===== src/rtl/control_unit.sv =====
// control_unit: FETCH/DECODE/EXEC/HALT controller for the accumulator datapath.
// Define CTRL_TIMEOUT_EN to add the memory-wait timeout (sticky o_bus_err, forced HALT).
module control_unit #(
   parameter int TIMEOUT_CYCLES = 255
) (
   input  logic        i_clk,
   input  logic        i_reset,
   input  logic [15:0] i_mem_rdata,
   input  logic        i_mem_ready,
   input  logic        i_ac_zero,
   output logic [1:0]  o_pc_sel,
   output logic [1:0]  o_ac_sel,
   output logic        o_ac_load,
   output logic        o_alu_op,
   output logic        o_mem_rd,
   output logic        o_mem_wr,
   output logic        o_addr_sel,
   output logic [15:0] o_ir,
   output logic        o_halted,
   output logic        o_bus_err
);
   typedef enum logic [1:0] {S_FETCH, S_DECODE, S_EXEC, S_HALT} state_t;
   localparam logic [2:0] OP_LDA = 3'b001;
   localparam logic [2:0] OP_STA = 3'b010;
   localparam logic [2:0] OP_ADD = 3'b011;
   localparam logic [2:0] OP_SUB = 3'b100;
   localparam logic [2:0] OP_JMP = 3'b101;
   localparam logic [2:0] OP_JEZ = 3'b110;
   localparam logic [2:0] OP_HLT = 3'b111;
   state_t r_state, w_next;
   logic [15:0] r_ir;
   logic [2:0] w_op;
   logic w_rd_op, w_mem_op, w_wait, w_done, w_timeout;
   assign w_op = r_ir[15:13];
   assign w_rd_op = w_op == OP_LDA || w_op == OP_ADD || w_op == OP_SUB;
   assign w_mem_op = w_rd_op || w_op == OP_STA;
   assign w_wait = !i_mem_ready && (r_state == S_FETCH || (r_state == S_EXEC && w_mem_op));
   assign w_done = !w_mem_op || i_mem_ready;
   assign o_ir = r_ir;
`ifdef CTRL_TIMEOUT_EN
   localparam int CW = $clog2(TIMEOUT_CYCLES + 1);
   localparam logic [CW-1:0] LP_LAST = CW'(TIMEOUT_CYCLES - 1);
   logic [CW-1:0] r_cnt;
   logic r_bus_err;
   // Counter only runs across consecutive wait cycles; any ready or state change clears it.
   assign w_timeout = w_wait && r_cnt == LP_LAST;
   assign o_bus_err = r_bus_err;
   always_ff @(posedge i_clk or posedge i_reset) begin
      if (i_reset) begin
         r_cnt <= '0;
         r_bus_err <= 1'b0;
      end else begin
         r_cnt <= w_wait ? r_cnt + CW'(1) : '0;
         r_bus_err <= r_bus_err | w_timeout;
      end
   end
`else
   logic w_unused_timeout;
   assign w_unused_timeout = TIMEOUT_CYCLES == 0;
   assign w_timeout = 1'b0;
   assign o_bus_err = 1'b0;
`endif
   always_ff @(posedge i_clk or posedge i_reset) begin
      if (i_reset) begin
         r_state <= S_FETCH;
         r_ir <= '0;
      end else begin
         r_state <= w_next;
         if (r_state == S_FETCH && i_mem_ready) r_ir <= i_mem_rdata;
      end
   end
   always_comb begin
      w_next = r_state;
      o_pc_sel = 2'b10;
      o_ac_sel = 2'b00;
      o_ac_load = 1'b0;
      o_alu_op = 1'b0;
      o_mem_rd = 1'b0;
      o_mem_wr = 1'b0;
      o_addr_sel = 1'b0;
      o_halted = 1'b0;
      case (r_state)
         S_FETCH: begin
            o_mem_rd = 1'b1;
            w_next = i_mem_ready ? S_DECODE : S_FETCH;
         end
         S_DECODE: w_next = w_op == OP_HLT ? S_HALT : S_EXEC;
         S_EXEC: begin
            o_mem_rd = w_rd_op;
            o_mem_wr = w_op == OP_STA;
            o_addr_sel = w_mem_op;
            o_ac_sel = w_op == OP_LDA ? 2'b01 : 2'b00;
            o_alu_op = w_op == OP_SUB;
            o_ac_load = w_done && w_rd_op;
            o_pc_sel = !w_done ? 2'b10 :
                       (w_op == OP_JMP || (w_op == OP_JEZ && i_ac_zero)) ? 2'b01 : 2'b00;
            w_next = w_done ? S_FETCH : S_EXEC;
         end
         default: o_halted = 1'b1;
      endcase
      if (w_timeout) w_next = S_HALT;
      // PC is forced to zero for as long as reset is held.
      if (i_reset) o_pc_sel = 2'b11;
   end
endmodule

===== config.mk =====
export PLATFORM = ihp-sg13g2
export DESIGN_NAME = control_unit
export DESIGN_NICKNAME = d
export VERILOG_FILES = /design/src/rtl/control_unit.sv
export SDC_FILE = /design/constraint.sdc
export NUM_CORES = 1
export LEC_CHECK = 0
export BUFFER_PORTS_ARGS = -buffer_cell sg13g2_buf_2
export CORE_MARGIN = 20
export CORE_UTILIZATION = 30
export DETAILED_ROUTE_END_ITERATION = 16
export SYNTH_ARGS = -nofsm -noshare
export SYNTH_HDL_FRONTEND = slang
export SYNTH_SLANG_ARGS = --single-unit

===== constraint.sdc =====
create_clock -name i_clk -period 1.1 [get_ports i_clk]
set_clock_uncertainty 0.2 [all_clocks]
set_input_delay 0.22 -clock i_clk [delete_from_list [all_inputs] [get_ports i_clk]]
set_output_delay 0.22 -clock i_clk [all_outputs]
set_load 0.01 [all_outputs]

===== ihp-sg13g2_excerpts/config.mk =====
# From ihp-sg13g2/config.mk (excerpt)
# The design's config.mk overrides what is set with ?=.
export DONT_USE_CELLS += \
sg13g2_lgcp_1 \
sg13g2_sighold \
sg13g2_slgcp_1 \
sg13g2_dfrbp_2
export IO_PLACER_V ?= Metal2
export IO_PLACER_H ?= Metal3
export CORE_MARGIN ?= 17.5
export PLACE_DENSITY ?= 0.65
export MIN_ROUTING_LAYER    ?= Metal2
export MAX_ROUTING_LAYER    ?= Metal5

===== ihp-sg13g2_excerpts/tech.lef =====
# From ihp-sg13g2/lef/sg13g2_tech.lef (excerpt)
LAYER Metal1
  TYPE ROUTING ;
  DIRECTION HORIZONTAL ;
  PITCH 0.42 ;
  WIDTH 0.16 ;
END Metal1
LAYER Metal2
  TYPE ROUTING ;
  DIRECTION VERTICAL ;
  PITCH 0.48 ;
  WIDTH 0.20 ;
END Metal2
LAYER Metal3
  TYPE ROUTING ;
  DIRECTION HORIZONTAL ;
  PITCH 0.42 ;
  WIDTH 0.20 ;
END Metal3
LAYER Metal4
  TYPE ROUTING ;
  DIRECTION VERTICAL ;
  PITCH 0.48 ;
  WIDTH 0.20 ;
END Metal4
LAYER Metal5
  TYPE ROUTING ;
  DIRECTION HORIZONTAL ;
  PITCH 0.42 ;
  WIDTH 0.20 ;
END Metal5
# From ihp-sg13g2/lef/sg13g2_stdcell.lef (excerpt)
SITE CoreSite
  CLASS CORE ;
  SIZE 0.48 BY 3.78 ;
END CoreSite

===== ihp-sg13g2_excerpts/setRC.tcl =====
# From ihp-sg13g2/setRC.tcl (excerpt)
# Resistance in kohm and capacitance in pF, per um of wire. Final timing uses extracted values instead.
set_layer_rc -layer Metal2 -resistance 2.53519E-03 -capacitance 1.69121E-04
set_layer_rc -layer Metal3 -resistance 1.54329E-03 -capacitance 1.82832E-04
set_layer_rc -layer Metal4 -resistance 6.31424E-04 -capacitance 1.66454E-04
set_layer_rc -layer Metal5 -resistance 6.84051E-04 -capacitance 8.57431E-05
set_wire_rc -signal -resistance 2.07259E-03 -capacitance 1.73072E-04
set_wire_rc -clock -resistance 2.48603E-03 -capacitance 1.44812E-04

===== ihp-sg13g2_excerpts/cells.lib =====
/* Parts of the Liberty data used for synthesis and timing (excerpt, values as in the source). It
   holds, for a selection of cell families, the type with the most total area after synthesis of the
   first run. It also covers part of the worst setup path after synthesis of the first run. Delay
   tables are given for some arcs of that path, cut to the rows and columns near its slews and
   loads. Where several tables fit an arc's edges, the slowest sets its delay; tables that set no
   delay on this path are left out. Other cells, attributes and tables are omitted. */
/* ihp-sg13g2/lib/sg13g2_stdcell_typ_1p20V_25C.lib */
library (sg13g2_stdcell_typ_1p20V_25C) {
  delay_model : table_lookup;
  capacitive_load_unit (1,pf);
  leakage_power_unit : "1pW";
  time_unit : "1ns";
  voltage_unit : "1V";
  nom_temperature : 25;
  nom_voltage : 1.2;
  operating_conditions (sg13g2_stdcell_typ_1p20V_25C) {
    process : 1;
    temperature : 25;
    voltage : 1.2;
  }
  lu_table_template (TIMING_DELAY_7x7ds1) {
    variable_1 : input_net_transition;
    variable_2 : total_output_net_capacitance;
  }
  cell (sg13g2_buf_8) {
    area : 23.5872;
    pin (X) {
      direction : "output";
      function : "A";
      max_capacitance : 2.4;
      timing () {
        related_pin : "A";
        timing_sense : positive_unate;
        timing_type : combinational;
        cell_rise (TIMING_DELAY_7x7ds1) {
          index_1 ("0.0966, 0.174, 0.3294, 0.6408");
          index_2 ("0.001, 0.1872, 0.312");
          values ( \
            "0.0936785, 0.167695, 0.211413", \
            "0.118276, 0.194256, 0.23788", \
            "0.153844, 0.234287, 0.277558", \
            "0.202884, 0.292883, 0.335451" \
          );
        }
      }
    }
    pin (A) {
      direction : "input";
      capacitance : 0.00856578;
      rise_capacitance : 0.00870885;
      fall_capacitance : 0.00842272;
    }
  }
  cell (sg13g2_dfrbpq_1) {
    area : 48.9888;
    cell_leakage_power : 510.516;
    pin (Q) {
      direction : "output";
      function : "IQ";
      max_capacitance : 0.3;
      timing () {
        related_pin : "CLK";
        timing_sense : non_unate;
        timing_type : rising_edge;
        cell_fall (TIMING_DELAY_7x7ds1) {
          index_1 ("0.0186, 0.0966");
          index_2 ("0.001, 0.0234");
          values ( \
            "0.154285, 0.209118", \
            "0.191894, 0.246853" \
          );
        }
      }
    }
    pin (CLK) {
      direction : "input";
      capacitance : 0.00276968;
      rise_capacitance : 0.00296935;
      fall_capacitance : 0.00253673;
    }
    pin (D) {
      direction : "input";
      capacitance : 0.00141962;
      rise_capacitance : 0.00140953;
      fall_capacitance : 0.00142972;
    }
    pin (RESET_B) {
      direction : "input";
      capacitance : 0.00508666;
      rise_capacitance : 0.00509659;
      fall_capacitance : 0.00507838;
    }
    ff (IQ,IQN) {
      clear : "RESET_B'";
      clocked_on : "CLK";
      next_state : "D";
    }
  }
  cell (sg13g2_mux2_1) {
    area : 18.144;
    cell_leakage_power : 246.339;
    pin (X) {
      direction : "output";
      function : "(!S*A0)+(S*A1)";
      max_capacitance : 0.3;
      timing () {
        related_pin : "S";
        timing_sense : negative_unate;
        timing_type : combinational;
        when : "(A0 * !A1)";
        cell_fall (TIMING_DELAY_7x7ds1) {
          index_1 ("0.0186, 0.0966");
          index_2 ("0.001, 0.0234");
          values ( \
            "0.138607, 0.204684", \
            "0.171992, 0.237997" \
          );
        }
      }
    }
    pin (A0) {
      direction : "input";
      capacitance : 0.00278055;
      rise_capacitance : 0.00282301;
      fall_capacitance : 0.00273808;
    }
    pin (A1) {
      direction : "input";
      capacitance : 0.00288461;
      rise_capacitance : 0.0029269;
      fall_capacitance : 0.00284232;
    }
    pin (S) {
      direction : "input";
      capacitance : 0.00505031;
      rise_capacitance : 0.00509659;
      fall_capacitance : 0.00500403;
    }
  }
  cell (sg13g2_nand2b_1) {
    area : 9.072;
    cell_leakage_power : 128.618;
    pin (Y) {
      direction : "output";
      function : "!(!A_N*B)";
      max_capacitance : 0.3;
    }
    pin (A_N) {
      direction : "input";
      capacitance : 0.00224218;
      rise_capacitance : 0.0022721;
      fall_capacitance : 0.00221226;
    }
    pin (B) {
      direction : "input";
      capacitance : 0.00302537;
      rise_capacitance : 0.00314371;
      fall_capacitance : 0.00290704;
    }
  }
  cell (sg13g2_nor3_2) {
    area : 16.3296;
    pin (Y) {
      direction : "output";
      function : "!(A+B+C)";
      max_capacitance : 0.6;
      timing () {
        related_pin : "A";
        timing_sense : negative_unate;
        timing_type : combinational;
        cell_rise (TIMING_DELAY_7x7ds1) {
          index_1 ("0.0186, 0.0966, 0.174");
          index_2 ("0.001, 0.0468");
          values ( \
            "0.0698204, 0.274513", \
            "0.0948904, 0.301871", \
            "0.109775, 0.323608" \
          );
        }
      }
    }
    pin (A) {
      direction : "input";
      capacitance : 0.00575969;
      rise_capacitance : 0.00569391;
      fall_capacitance : 0.00582547;
    }
    pin (B) {
      direction : "input";
      capacitance : 0.0057518;
      rise_capacitance : 0.00575015;
      fall_capacitance : 0.00575344;
    }
    pin (C) {
      direction : "input";
      capacitance : 0.00557185;
      rise_capacitance : 0.00574315;
      fall_capacitance : 0.00540054;
    }
  }
  cell (sg13g2_o21ai_1) {
    area : 9.072;
    cell_leakage_power : 126.64;
    pin (Y) {
      direction : "output";
      function : "!((A1+A2)*B1)";
      max_capacitance : 0.3;
    }
    pin (A1) {
      direction : "input";
      capacitance : 0.00337155;
      rise_capacitance : 0.00346418;
      fall_capacitance : 0.00327892;
    }
    pin (A2) {
      direction : "input";
      capacitance : 0.0033406;
      rise_capacitance : 0.00352754;
      fall_capacitance : 0.00315366;
    }
    pin (B1) {
      direction : "input";
      capacitance : 0.00320963;
      rise_capacitance : 0.00329962;
      fall_capacitance : 0.00311964;
    }
  }
}

Cells and area after synthesis of the first run, for the excerpt's cell types
Instances and area
  dfrbpq_1: number 18, area 881.8 um2
  mux2_1: number 10, area 181.4 um2
  o21ai_1: number 4, area 36.3 um2
  nand2b_1: number 3, area 27.2 um2
  buf_8: number 1, area 23.6 um2
  nor3_2: number 1, area 16.3 um2
  other types (16): number 32, area 357.4 um2
  total: number 69, area 1524.1 um2

Cell delays on the worst setup path before layout of the first run
No wires, ideal clock.
Launch
  path kind: register -> register
  clock arrival at the launching flip-flop: 0.0000 ns
Arcs
  dfrbpq_1: pins CLK->Q, transitions rise->fall, input transition 0.0000 ns, load 0.0233 pF, cell delay 0.1999 ns, arrival at the output 0.1999 ns
  nor3_2: pins A->Y, transitions fall->rise, input transition 0.0784 ns, load 0.0443 pF, cell delay 0.2844 ns, arrival at the output 0.4842 ns
  buf_8: pins A->X, transitions rise->rise, input transition 0.3070 ns, load 0.0481 pF, cell delay 0.1689 ns, arrival at the output 0.6532 ns
  mux2_1: pins S->X, transitions rise->fall, input transition 0.0490 ns, load 0.0014 pF, cell delay 0.1529 ns, arrival at the output 0.8061 ns
End of the path
  arrival: 0.8061 ns
  data required time: 0.7775 ns
  path slack: -0.0286 ns

==> impl_results.html, run 1 <==
<table>
<tr><th>Metric</th><th>Value</th></tr>
<tr><th colspan="2">Worst setup path</th></tr>
<tr><td>Length in cells of the worst reg-to-reg path</td><td>5</td></tr>
<tr><td>Crit-path cells</td><td>buf_1, nor2_2, a21oi_2, nor3_2, buf_2</td></tr>
<tr><td>Largest incremental delay on the critical path</td><td>~210 ps</td></tr>
<tr><td>Sort of element at the end of the critical path</td><td>primary output</td></tr>
<tr><td>Worst Path Class, Setup</td><td>flip-flop to primary output</td></tr>
<tr><td>CP Data Arrival Time</td><td>about 870 ps</td></tr>
<tr><td>Data required time of the critical path</td><td>~680 ps</td></tr>
<tr><td>Cell with the largest stage delay on the worst path</td><td>dfrbpq_2</td></tr>
<tr><td>CP startpoint kind</td><td>flip-flop</td></tr>
<tr><td>Worst reg2reg path startpoint</td><td>r_state[0]</td></tr>
<tr><td>R2R Setup Slk</td><td>-10 ps</td></tr>
<tr><td>Peak fanout along the critical path</td><td>7</td></tr>
<tr><td>Reg-to-reg critical path endpoint</td><td>o_ir[1]</td></tr>
<tr><th colspan="2">Timing</th></tr>
<tr><td>Final worst path period share</td><td>1.17</td></tr>
<tr><td>Final Critical Period</td><td>1290 ps</td></tr>
<tr><td>Final number of max-transition violations</td><td>0</td></tr>
<tr><td>Relative slew margins</td><td>0.907</td></tr>
<tr><td>Slew at the pin closest to its max-slew limit</td><td>approximately 230 ps</td></tr>
<tr><td>Number of max-fanout violations in the final report</td><td>0</td></tr>
<tr><td>Setup repair after global routing missed its margin</td><td>true</td></tr>
<tr><td>Setup violation total in the final timing report</td><td>14</td></tr>
<tr><td>Worst Slack Setup Final</td><td>-188 ps</td></tr>
<tr><td>Final-report hold violation count</td><td>0</td></tr>
<tr><td>Max Clk Rate</td><td>approximately 780 MHz</td></tr>
<tr><td>Hold Slack</td><td>25.2 ps</td></tr>
<tr><th colspan="2">Synth</th></tr>
<tr><td>Post-Syn Area per Cell</td><td>22.1 um^2</td></tr>
<tr><td>Count of mapped cells out of synthesis</td><td>69</td></tr>
<tr><td>Yosys cell types</td><td>22</td></tr>
<tr><td>Synth area leader</td><td>dfrbpq_1</td></tr>
<tr><td>Synth warn</td><td>1</td></tr>
<tr><td>Netlist area before placement</td><td>roughly 1500 um^2</td></tr>
<tr><td>Share of the yosys chip area belonging to registers</td><td>0.579</td></tr>
<tr><td>Synth top area cells</td><td>dfrbpq_1, mux2_1, mux2_2</td></tr>
<tr><td>Share of Yosys cell area claimed by the top area cell type</td><td>0.579</td></tr>
<tr><td>Flop and latch count out of synthesis</td><td>18</td></tr>
<tr><th colspan="2">Cells and area</th></tr>
<tr><td>Final Net Count</td><td>roughly 170</td></tr>
<tr><td>Post-synthesis to final-layout area growth</td><td>53.1%</td></tr>
<tr><td>Area of all placed cells without fillers</td><td>about 2300 um^2</td></tr>
<tr><td>Final cell count without fillers</td><td>between 100 and 150</td></tr>
<tr><td>Share of final-layout standard cells stronger than drive strength 1</td><td>0.578</td></tr>
<tr><td>Number of diodes added for antenna fixing</td><td>0</td></tr>
<tr><th colspan="2">Drt</th></tr>
<tr><td>Count of TritonRoute iterations in the first routing pass</td><td>3</td></tr>
<tr><td>Number of vias in the routed layout</td><td>745</td></tr>
<tr><td>Ratio of routed vias to standard cells</td><td>just over 5</td></tr>
<tr><td>Total detailed-routing wirelength</td><td>about 3.8 mm</td></tr>
<tr><td>Number of DRC violations after detailed-routing iteration 0</td><td>39</td></tr>
<tr><td>Residual DRC count</td><td>0</td></tr>
<tr><td>Post-detailed-route count of antenna-violating nets</td><td>0</td></tr>
<tr><td>Post-detailed-route wirelength per cell</td><td>25.9 um</td></tr>
<tr><th colspan="2">Min path</th></tr>
<tr><td>Worst min-delay path endpoint</td><td>o_ir[10]</td></tr>
<tr><td>Start point of the worst min-delay path</td><td>i_mem_rdata[10]</td></tr>
<tr><td>Worst Hold Class</td><td>input pin to flip-flop</td></tr>
<tr><td>Hold path cells</td><td>2</td></tr>
<tr><th colspan="2">Power</th></tr>
<tr><td>Power per cell area</td><td>~1400 nW/um^2</td></tr>
<tr><td>Max IR drop VDD</td><td>between 10 and 15 mV</td></tr>
<tr><td>Lkg Pwr</td><td>0.170 uW</td></tr>
<tr><th colspan="2">Placement</th></tr>
<tr><td>Count of buffers inserted at the top-level ports</td><td>between 40 and 50</td></tr>
<tr><td># placed instances</td><td>121</td></tr>
<tr><td>Post-placement setup slack</td><td>-57.6 ps</td></tr>
<tr><td>Placement-stage cell area</td><td>~2000 um^2</td></tr>
<tr><td>Post-DP HPWL</td><td>2.74 mm</td></tr>
<tr><td>Weighted congestion at the end of routability-driven global placement</td><td>between 0.5 and 0.6</td></tr>
<tr><th colspan="2">Clock tree</th></tr>
<tr><td>H-tree lvl count</td><td>2</td></tr>
<tr><td>CTS root buf</td><td>buf_4</td></tr>
<tr><td>Clock tree from TritonCTS</td><td>done</td></tr>
<tr><td>Register clock-pin slew on the reported worst setup and hold paths</td><td>40 ps</td></tr>
<tr><td>Number of buffers inserted for hold repair after clock tree synthesis</td><td>0</td></tr>
<tr><td>Buffer levels on the longest clock path</td><td>2</td></tr>
<tr><td>Clock latency on the worst-skew pair</td><td>around 190 ps</td></tr>
<tr><td>TritonCTS Buffers</td><td>5</td></tr>
<tr><td>Number of sinks driven by the clock tree</td><td>18</td></tr>
<tr><th colspan="2">Floorplanning</th></tr>
<tr><td>Top-level I/O count</td><td>47</td></tr>
<tr><td>Placeable core area</td><td>around 4800 um^2</td></tr>
<tr><td>Die W</td><td>roughly 110 um</td></tr>
<tr><td>Effective utilization at floorplan</td><td>0.315</td></tr>
<tr><td>Die extent in y</td><td>approximately 110 um</td></tr>
<tr><td>Floorplan die area</td><td>~12000 um^2</td></tr>
<tr><td>Total number of tap cells</td><td>0</td></tr>
<tr><td>Standard-cell row count</td><td>18</td></tr>
<tr><th colspan="2">Status</th></tr>
<tr><td>Result of the run</td><td>finished, violations left</td></tr>
<tr><td>Violations in the final reports</td><td>setup timing</td></tr>
<tr><th colspan="2">Global route</th></tr>
<tr><td>GRT Overall Usage</td><td>0.0432</td></tr>
<tr><td>Global-route wire length before repair</td><td>roughly 5.5 mm</td></tr>
<tr><td>Vias in the first global route</td><td>between 800 and 900</td></tr>
<tr><td>Congestion Overflow GR</td><td>0</td></tr>
<tr><td>Antenna violations before repair</td><td>0</td></tr>
<tr><td>Pin count of the biggest net entering global routing</td><td>9</td></tr>
<tr><th colspan="2">Job</th></tr>
<tr><td>Maximum Capacitance Violations</td><td>0</td></tr>
</table>
[synthesized netlist by cell type (all sizes together)]
cell,instances
a21oi,2
tielo,1
nor3,3
mux2,17
nor2,3
nand2,2
nand2b,3
dfrbpq,18
nand3b,1
inv,4
buf,4
or3,1
and3,1
nor4,2
and2,1
nor2b,1
nand4,1
o21ai,4
[worst max-delay path, delay by kind of cell, from the launching register on]
family	cells	cell delay [ps]
buf+inv	2	190
compound gates	1	90
simple gates	2	190
flops	1	210
[worst max path at each step]
stage	from	endpoint	slack [ps]	cells past startpoint
after CTS	o_ir[13]	o_pc_sel[1]	-130	4
after global routing	o_ir[13]	o_ac_load	-240	5
after global placement	i_mem_ready	o_ir[3]	-30	5
final	o_ir[13]	o_ac_load	-190	5
after floorplan	i_mem_ready	o_ir[15]	-20	4
after detailed placement	i_mem_ready	o_ir[6]	-60	5
[per-stage QoR]
step	power, uW	setup TNS (ps)	util
floorplan	2070	-156	-
global placement	2510	-315	0.411
detailed placement	2530	-637	0.411
CTS	3050	-1080	0.463
global route	3380	-1790	0.483
finish	3180	-1080	0.483
[registers in the layout (all words and copies together), names as in the netlist]
signal and cells:
r_state 2, o_ir 16
[layout by cell type, fill, tap and decap left out, types with 2 or more instances in the layout]
master / n
tielo: 2
o21ai_1: 4
inv_1: 4
nand2b_1: 2
buf_1: 19
mux2_2: 7
nor4_2: 2
dfrbpq_2: 5
nor3_2: 2
buf_4: 6
nor2_2: 2
mux2_1: 10
buf_8: 3
dfrbpq_1: 13
a21oi_2: 2
buf_2: 51
[final cells by class]
cell class                 instances  area [um^2]
timing repair buffer              73          679
tie                                2         14.5
clock inverter                     2         10.9
clock buffer                       6         79.8
fill                             303         2500
multi-input combinational         42          622
sequential                        18          891
inverter                           4         36.3
[power by group]
part / total (uW) / internal (uW) / switching [uW]
combinational: 1340 / 780 / 563
sequential: 1500 / 1350 / 151
clock: 336 / 183 / 154
total: 3180 / 2310 / 868
[per-layer routing]
layer / GRT usage / vias to the layer above / wire (um)
Metal3: 0.0680 / 4 / 1610
Metal1: - / 407 / -
Metal4: 0 / 0 / 12
Metal5: 0 / - / 0
Metal2: 0.110 / 334 / 2190
[what timing repair did]
| item | in CTS | in global routing |
|---|---|---|
| setup endpoints to repair | 8 | 25 |
| pin swaps | 2 | 5 |
| setup buffers | 16 | 8 |
| gates resized for setup | 9 | 14 |
[cells by family after synthesis]
group                  synth area share
other                           0.00476
flip-flops                        0.579
AO/OA/AOI/OAI                    0.0357
buffers and inverters            0.0476
AND/OR/NAND/NOR                   0.123
multiplexers                      0.211
No activity file was read; power rests on OpenSTA's default activity.
==> inputs of run 2 (changes only) <==
--- a/config.mk
+++ b/config.mk
@@ -6,6 +6,7 @@
 export NUM_CORES = 1
 export LEC_CHECK = 0
 export BUFFER_PORTS_ARGS = -buffer_cell sg13g2_buf_2
+export CAP_MARGIN = 25
 export CORE_MARGIN = 20
 export CORE_UTILIZATION = 30
 export DETAILED_ROUTE_END_ITERATION = 16
==> constraint.sdc (replaced) <==
create_clock -name i_clk -period 1.61 [get_ports i_clk]
set_clock_uncertainty 0.2 [all_clocks]
set_input_delay 0.322 -clock i_clk [delete_from_list [all_inputs] [get_ports i_clk]]
set_output_delay 0.322 -clock i_clk [all_outputs]
set_load 0.01 [all_outputs]
==> run 2 against run 1 <==
The flow now finishes without violations. Sequential share of layout area rose by 5.5 points. Hold slack improved by 92 ps. Via count fell by 12%. Largest cell class unchanged. Combinational power fell by 51%. Count of clock-buffer cells in the layout fell by 1. Critical path type unchanged. Register-to-register slack improved by 490 ps.
==> impl_results.html, run 2 (synthesis results as in run 1) <==
<table>
<tr><th>Metric</th><th>Value</th></tr>
<tr><th colspan="2">Timing</th></tr>
<tr><td>Max Clk Rate</td><td>roughly 680 MHz</td></tr>
<tr><td>Accumulated negative setup slack</td><td>0 ps</td></tr>
<tr><td>Number of max-fanout violations in the final report</td><td>0</td></tr>
<tr><td>Slew at the pin closest to its max-slew limit</td><td>222 ps</td></tr>
<tr><td>Final number of max-transition violations</td><td>0</td></tr>
<tr><td>Final Critical Period</td><td>1480 ps</td></tr>
<tr><td>Setup violation total in the final timing report</td><td>0</td></tr>
<tr><td>Final-report hold violation count</td><td>0</td></tr>
<tr><td>Setup repair after global routing missed its margin</td><td>false</td></tr>
<tr><td>Relative slew margins</td><td>0.912</td></tr>
<tr><td>Final worst path period share</td><td>0.919</td></tr>
<tr><th colspan="2">Worst setup path</th></tr>
<tr><td>Reg-to-reg critical path endpoint</td><td>o_ir[0]</td></tr>
<tr><td>Peak fanout along the critical path</td><td>6</td></tr>
<tr><td>Worst Setup SP</td><td>o_ir[14]</td></tr>
<tr><td>R2R Setup Slk</td><td>between 400 and 500 ps</td></tr>
<tr><td>CP startpoint kind</td><td>flip-flop</td></tr>
<tr><td>Data required time of the critical path</td><td>around 1100 ps</td></tr>
<tr><td>Worst Path Class, Setup</td><td>flip-flop to primary output</td></tr>
<tr><td>Length in cells of the worst reg-to-reg path</td><td>3</td></tr>
<tr><td>CP Data Arrival Time</td><td>approximately 960 ps</td></tr>
<tr><td>Worst reg2reg path startpoint</td><td>r_state[1]</td></tr>
<tr><td>Sort of element at the end of the critical path</td><td>primary output</td></tr>
<tr><th colspan="2">Min path</th></tr>
<tr><td>Worst Hold Class</td><td>flip-flop to flip-flop</td></tr>
<tr><td>Worst min-delay path endpoint</td><td>o_ir[8]</td></tr>
<tr><td>Hold path cells</td><td>1</td></tr>
<tr><td>Start point of the worst min-delay path</td><td>o_ir[8]</td></tr>
<tr><th colspan="2">Global route</th></tr>
<tr><td>GRT Overall Usage</td><td>0.0391</td></tr>
<tr><td>Global Route Metal2 Usage</td><td>0.0994</td></tr>
<tr><td>Vias in the first global route</td><td>about 700</td></tr>
<tr><td>Global-route wire length before repair</td><td>4.97 mm</td></tr>
<tr><td>Antenna violations before repair</td><td>0</td></tr>
<tr><td>Congestion Overflow GR</td><td>0</td></tr>
<tr><td>Metal3 Usage GRT</td><td>0.0619</td></tr>
<tr><td>Most used routing layer in global routing</td><td>Metal2</td></tr>
<tr><td>Metal4 demand-to-capacity share in global routing</td><td>0</td></tr>
<tr><td>Pin count of the biggest net entering global routing</td><td>9</td></tr>
<tr><th colspan="2">Clock tree</th></tr>
<tr><td>Clock latency on the worst-skew pair</td><td>roughly 180 ps</td></tr>
<tr><td>TritonCTS Buffers</td><td>5</td></tr>
<tr><td>Number of sinks driven by the clock tree</td><td>18</td></tr>
<tr><td>H-tree lvl count</td><td>2</td></tr>
<tr><td>Quantity of gates resized following cts</td><td>0</td></tr>
<tr><td>Buffer levels on the longest clock path</td><td>2</td></tr>
<tr><td>Register clock-pin slew on the reported worst setup and hold paths</td><td>around 40 ps</td></tr>
<tr><td>Clock tree from TritonCTS</td><td>done</td></tr>
<tr><td>Number of buffers inserted by post-CTS setup repair</td><td>0</td></tr>
<tr><td>CTS root buf</td><td>buf_4</td></tr>
<tr><td>Number of buffers inserted for hold repair after clock tree synthesis</td><td>0</td></tr>
<tr><th colspan="2">Status</th></tr>
<tr><td>Result of the run</td><td>finished clean</td></tr>
<tr><th colspan="2">Drt</th></tr>
<tr><td>Wire length the detailed router placed on Metal2</td><td>1.80 mm</td></tr>
<tr><td>Post-detailed-route count of antenna-violating nets</td><td>0</td></tr>
<tr><td>Count of TritonRoute iterations in the first routing pass</td><td>4</td></tr>
<tr><td>Number of vias in the routed layout</td><td>roughly 650</td></tr>
<tr><td>Detail Route Metal3 WL</td><td>1.50 mm</td></tr>
<tr><td>Residual DRC count</td><td>0</td></tr>
<tr><td>Ratio of routed vias to standard cells</td><td>around 5.3</td></tr>
<tr><td>Total detailed-routing wirelength</td><td>approximately 3.3 mm</td></tr>
<tr><td>Post-detailed-route wirelength per cell</td><td>26.8 um</td></tr>
<tr><td>Metal4 wire len</td><td>23 um</td></tr>
<tr><td>Number of DRC violations after detailed-routing iteration 0</td><td>19</td></tr>
<tr><th colspan="2">Cells and area</th></tr>
<tr><td>Number of diodes added for antenna fixing</td><td>0</td></tr>
<tr><td>Most frequent standard cell in the layout excluding fill and tap cells</td><td>buf_2</td></tr>
<tr><td># fillers</td><td>approximately 310</td></tr>
<tr><td>Share of final-layout standard cells stronger than drive strength 1</td><td>0.468</td></tr>
<tr><td>Post-synthesis to final-layout area growth</td><td>32.5%</td></tr>
<tr><td>Final cell count without fillers</td><td>approximately 120</td></tr>
<tr><td>Flip-flop count of the largest register after layout</td><td>16</td></tr>
<tr><td>Area of all placed cells without fillers</td><td>2020 um^2</td></tr>
<tr><td>Most used cells in the layout excluding fill and tap cells</td><td>buf_2, dfrbpq_1, mux2_1, mux2_2, buf_1</td></tr>
<tr><td>Final Net Count</td><td>approximately 140</td></tr>
<tr><th colspan="2">Floorplanning</th></tr>
<tr><td>Floorplan die area</td><td>approximately 12000 um^2</td></tr>
<tr><td>Die W</td><td>approximately 110 um</td></tr>
<tr><td>Standard-cell row count</td><td>18</td></tr>
<tr><td>Placeable core area</td><td>approximately 4800 um^2</td></tr>
<tr><td>Die extent in y</td><td>between 100 and 150 um</td></tr>
<tr><td>Total number of tap cells</td><td>0</td></tr>
<tr><td>Top-level I/O count</td><td>47</td></tr>
<tr><td>Effective utilization at floorplan</td><td>0.315</td></tr>
<tr><th colspan="2">Placement</th></tr>
<tr><td>Post-DP HPWL</td><td>about 2.8 mm</td></tr>
<tr><td>Weighted congestion at the end of routability-driven global placement</td><td>just over 0.5</td></tr>
<tr><td># placed instances</td><td>between 100 and 150</td></tr>
<tr><td>Count of buffers inserted at the top-level ports</td><td>44</td></tr>
<tr><td>Placement-stage cell area</td><td>a little under 2000 um^2</td></tr>
<tr><th colspan="2">Power</th></tr>
<tr><td>Power per cell area</td><td>between 900 and 1000 nW/um^2</td></tr>
<tr><td>Lkg Pwr</td><td>approximately 0.19 uW</td></tr>
<tr><td>Total Power Consumption</td><td>between 1500 and 2000 uW</td></tr>
<tr><td>Max IR drop VDD</td><td>between 2 and 2.5 mV</td></tr>
<tr><th colspan="2">Job</th></tr>
<tr><td>Maximum Capacitance Violations</td><td>0</td></tr>
</table>
-- run 2: power breakdown --
group	total [uW]	switching (uW)	internal [uW]
Combinational	660	281	379
Clock	218	100	118
Sequential	1020	109	912
-- run 2: worst max-delay path, stage by stage (launching register included) --
cell and delay (ps):
dfrbpq_1 240, buf_1 160, nand2_1 70, mux2_1 120
o21ai_1 90, buf_2 110
-- run 2: final cells by class --
cell class | count | area [um^2] | area share
Clock buffer | 5 | 72.6 | 0.0359
Clock inverter | 2 | 10.9 | 0.00539
Inverter | 4 | 27.2 | 0.0135
Multi-Input combinational cell | 42 | 562 | 0.279
Sequential cell | 18 | 882 | 0.437
Tie cell | 2 | 14.5 | 0.00719
Timing Repair Buffer | 51 | 450 | 0.223
-- run 2: metal layers --
| metal | part of all wire | vias up |
|---|---|---|
| Metal5 | 0 | - |
| Metal1 | - | 359 |
| Metal4 | 0.0069 | 0 |
| Metal3 | 0.45 | 4 |
| Metal2 | 0.54 | 291 |
-- run 2: stage by stage --
step	setup WS [ps]	util	hold WS, ps
2_1_floorplan	339	-	120
3_3_place_gp	329	0.401	109
3_5_place_dp	307	0.401	110
4_1_cts	123	0.418	117
5_1_grt	66.4	0.418	111
6_report	130	0.418	117
-- run 2: worst max path at each step --
stage / endpoint / slack, ps / depth (start not counted)
floorplan: o_pc_sel[0] / 340 / 2
global route: o_pc_sel[0] / 70 / 5
CTS: o_pc_sel[0] / 120 / 5
finish: o_pc_sel[0] / 130 / 5
detailed placement: o_ir[3] / 310 / 5
global placement: o_ir[11] / 330 / 5
==> inputs of run 3 (changes only) <==
==> constraint.sdc (replaced) <==
create_clock -name i_clk -period 1.67 [get_ports i_clk]
set_clock_uncertainty 0.2 [all_clocks]
set_input_delay 0.334 -clock i_clk [delete_from_list [all_inputs] [get_ports i_clk]]
set_output_delay 0.334 -clock i_clk [all_outputs]
set_load 0.01 [all_outputs]
==> run 3 against run 2 <==
Critical path depth unchanged. Highest routed layer unchanged. First-iteration DRC count fell by 21%. Routed wire length fell by 2.9%. Via count is 3.5% lower. Die area unchanged. Sequential power fell by 4%.
==> impl_results.html, run 3 (synthesis results as in run 1) <==
<table>
<tr><th>Metric</th><th>Value</th></tr>
<tr><th colspan="2">Status</th></tr>
<tr><td>Result of the run</td><td>finished clean</td></tr>
<tr><th colspan="2">Clock tree</th></tr>
<tr><td>Buffer levels on the longest clock path</td><td>2</td></tr>
<tr><td>Clock tree from TritonCTS</td><td>done</td></tr>
<tr><td>Number of buffers inserted for hold repair after clock tree synthesis</td><td>0</td></tr>
<tr><td>Number of buffers inserted by post-CTS setup repair</td><td>0</td></tr>
<tr><td>Quantity of gates resized following cts</td><td>0</td></tr>
<tr><td>Number of sinks driven by the clock tree</td><td>18</td></tr>
<tr><td>Register clock-pin slew on the reported worst setup and hold paths</td><td>around 40 ps</td></tr>
<tr><td>Clock latency on the worst-skew pair</td><td>180 ps</td></tr>
<tr><td>CTS root buf</td><td>buf_4</td></tr>
<tr><td>H-tree lvl count</td><td>2</td></tr>
<tr><td>TritonCTS Buffers</td><td>5</td></tr>
<tr><th colspan="2">Global route</th></tr>
<tr><td>Vias in the first global route</td><td>a little under 700</td></tr>
<tr><td>Global-route wire length before repair</td><td>approximately 4.8 mm</td></tr>
<tr><td>Antenna violations before repair</td><td>0</td></tr>
<tr><td>GRT Overall Usage</td><td>0.0376</td></tr>
<tr><td>Pin count of the biggest net entering global routing</td><td>9</td></tr>
<tr><td>Congestion Overflow GR</td><td>0</td></tr>
<tr><th colspan="2">Cells and area</th></tr>
<tr><td>Share of final-layout standard cells stronger than drive strength 1</td><td>0.468</td></tr>
<tr><td>Area taken by multi-input logic gates</td><td>between 500 and 600 um^2</td></tr>
<tr><td>Flip-flop count of the largest register after layout</td><td>16</td></tr>
<tr><td># fillers</td><td>approximately 310</td></tr>
<tr><td>FF+latch area</td><td>882 um^2</td></tr>
<tr><td>Most frequent standard cell in the layout excluding fill and tap cells</td><td>buf_2</td></tr>
<tr><td>Post-synthesis to final-layout area growth</td><td>32.5%</td></tr>
<tr><td>Number of diodes added for antenna fixing</td><td>0</td></tr>
<tr><td>Most used cells in the layout excluding fill and tap cells</td><td>buf_2, dfrbpq_1, mux2_1, mux2_2, buf_1</td></tr>
<tr><td>Final Net Count</td><td>approximately 140</td></tr>
<tr><th colspan="2">Drt</th></tr>
<tr><td>Metal4 wire len</td><td>22 um</td></tr>
<tr><td>Post-detailed-route count of antenna-violating nets</td><td>0</td></tr>
<tr><td>Detail Route Metal3 WL</td><td>between 1 and 1.5 mm</td></tr>
<tr><td>Number of DRC violations after detailed-routing iteration 0</td><td>15</td></tr>
<tr><td>Ratio of routed vias to standard cells</td><td>between 5 and 6</td></tr>
<tr><td>Number of vias in the routed layout</td><td>about 630</td></tr>
<tr><td>Total detailed-routing wirelength</td><td>about 3.2 mm</td></tr>
<tr><td>Count of TritonRoute iterations in the first routing pass</td><td>4</td></tr>
<tr><td>Wire length the detailed router placed on Metal2</td><td>around 1.7 mm</td></tr>
<tr><td>Residual DRC count</td><td>0</td></tr>
<tr><td>Post-detailed-route wirelength per cell</td><td>26.0 um</td></tr>
<tr><th colspan="2">Floorplanning</th></tr>
<tr><td>Effective utilization at floorplan</td><td>0.315</td></tr>
<tr><td>Die W</td><td>111 um</td></tr>
<tr><td>Die extent in y</td><td>111 um</td></tr>
<tr><td>Placeable core area</td><td>between 4000 and 5000 um^2</td></tr>
<tr><td>Standard-cell row count</td><td>18</td></tr>
<tr><td>Total number of tap cells</td><td>0</td></tr>
<tr><td>Floorplan die area</td><td>about 12000 um^2</td></tr>
<tr><td>Top-level I/O count</td><td>47</td></tr>
<tr><th colspan="2">Worst setup path</th></tr>
<tr><td>Peak fanout along the critical path</td><td>7</td></tr>
<tr><td>Sort of element at the end of the critical path</td><td>primary output</td></tr>
<tr><td>Data required time of the critical path</td><td>between 1000 and 1500 ps</td></tr>
<tr><td>CP Data Arrival Time</td><td>~970 ps</td></tr>
<tr><td>Cell with the largest stage delay on the worst path</td><td>dfrbpq_1</td></tr>
<tr><td>Worst Path Class, Setup</td><td>flip-flop to primary output</td></tr>
<tr><td>Worst Setup SP</td><td>o_ir[14]</td></tr>
<tr><td>CP startpoint kind</td><td>flip-flop</td></tr>
<tr><td>Worst reg2reg path startpoint</td><td>r_state[1]</td></tr>
<tr><td>Largest incremental delay on the critical path</td><td>230 ps</td></tr>
<tr><td>Crit-path cells</td><td>buf_1, or3_1, nand2_1, o21ai_1, buf_2</td></tr>
<tr><th colspan="2">Min path</th></tr>
<tr><td>Start point of the worst min-delay path</td><td>o_ir[10]</td></tr>
<tr><td>Worst Hold Class</td><td>flip-flop to flip-flop</td></tr>
<tr><th colspan="2">Timing</th></tr>
<tr><td>Accumulated negative setup slack</td><td>0 ps</td></tr>
<tr><td>Hold Slack</td><td>~120 ps</td></tr>
<tr><td>Final-report hold violation count</td><td>0</td></tr>
<tr><td>Setup violation total in the final timing report</td><td>0</td></tr>
<tr><td>Max Clk Rate</td><td>around 670 MHz</td></tr>
<tr><td>Number of max-fanout violations in the final report</td><td>0</td></tr>
<tr><td>Slew at the pin closest to its max-slew limit</td><td>226 ps</td></tr>
<tr><td>Final worst path period share</td><td>0.900</td></tr>
<tr><td>Setup repair after global routing missed its margin</td><td>false</td></tr>
<tr><td>Final Critical Period</td><td>approximately 1500 ps</td></tr>
<tr><td>Relative slew margins</td><td>0.910</td></tr>
<tr><td>Final number of max-transition violations</td><td>0</td></tr>
<tr><th colspan="2">Placement</th></tr>
<tr><td>Count of buffers inserted at the top-level ports</td><td>44</td></tr>
<tr><td>Weighted congestion at the end of routability-driven global placement</td><td>between 0.5 and 0.6</td></tr>
<tr><td>Post-DP HPWL</td><td>roughly 2.8 mm</td></tr>
<tr><th colspan="2">Power</th></tr>
<tr><td>Max IR drop VDD</td><td>4.02 mV</td></tr>
<tr><td>Power per cell area</td><td>904 nW/um^2</td></tr>
<tr><td>Lkg Pwr</td><td>0.186 uW</td></tr>
<tr><td>Total Power Consumption</td><td>roughly 1800 uW</td></tr>
<tr><th colspan="2">Job</th></tr>
<tr><td>Maximum Capacitance Violations</td><td>0</td></tr>
</table>
[run 3: worst max-delay path: cells and delay by family (launching register included)]
kind / cells / cell delay [ps]
buf+inv: 2 / 270
flops: 1 / 230
simple gates: 2 / 200
compound gates: 1 / 100
[run 3: path summary, 6_finish.rpt]
kind | slack, ps | end | cells past startpoint
worst max-delay path | 170 | o_pc_sel[1] | 5
worst min-delay path | 120 | o_ir[10] | 1
worst max register to register | 520 | o_ir[11] | 3
worst min register to register | 120 | o_ir[10] | 1
max in group asynchronous | 750 | o_ir[6] | 3
min in group asynchronous | 230 | r_state[0] | 2
[run 3: through the flow]
stage	std cells	area, um^2	worst slack (ps)	utilization
after floorplan	70	1530	375	-
after global placement	117	1940	377	0.401
after detailed placement	117	1940	352	0.401
after CTS	124	2020	152	0.418
after global routing	124	2020	76.3	0.418
final	124	2020	167	0.418
[run 3: final cells by class]
type,count,share of cell area
clock buffer,5,0.0359
clock inverter,2,0.00539
inverter,4,0.0135
multi-input combinational,42,0.279
sequential,18,0.437
tie,2,0.00719
timing repair buffer,51,0.223
[run 3: routing by layer]
| layer | vias to the layer above | share of wire | global-route usage |
|---|---|---|---|
| Metal3 | 5 | 0.46 | 0.0610 |
| Metal2 | 266 | 0.54 | 0.0936 |
| Metal1 | 360 | - | - |
| Metal5 | - | 0 | 0 |
| Metal4 | 0 | 0.0068 | 0 |
[run 3: report_power, final]
group / internal, uW / switching, uW
Clock: 113 / 90.4
Sequential: 879 / 104
Combinational: 365 / 274
Total: 1360 / 468
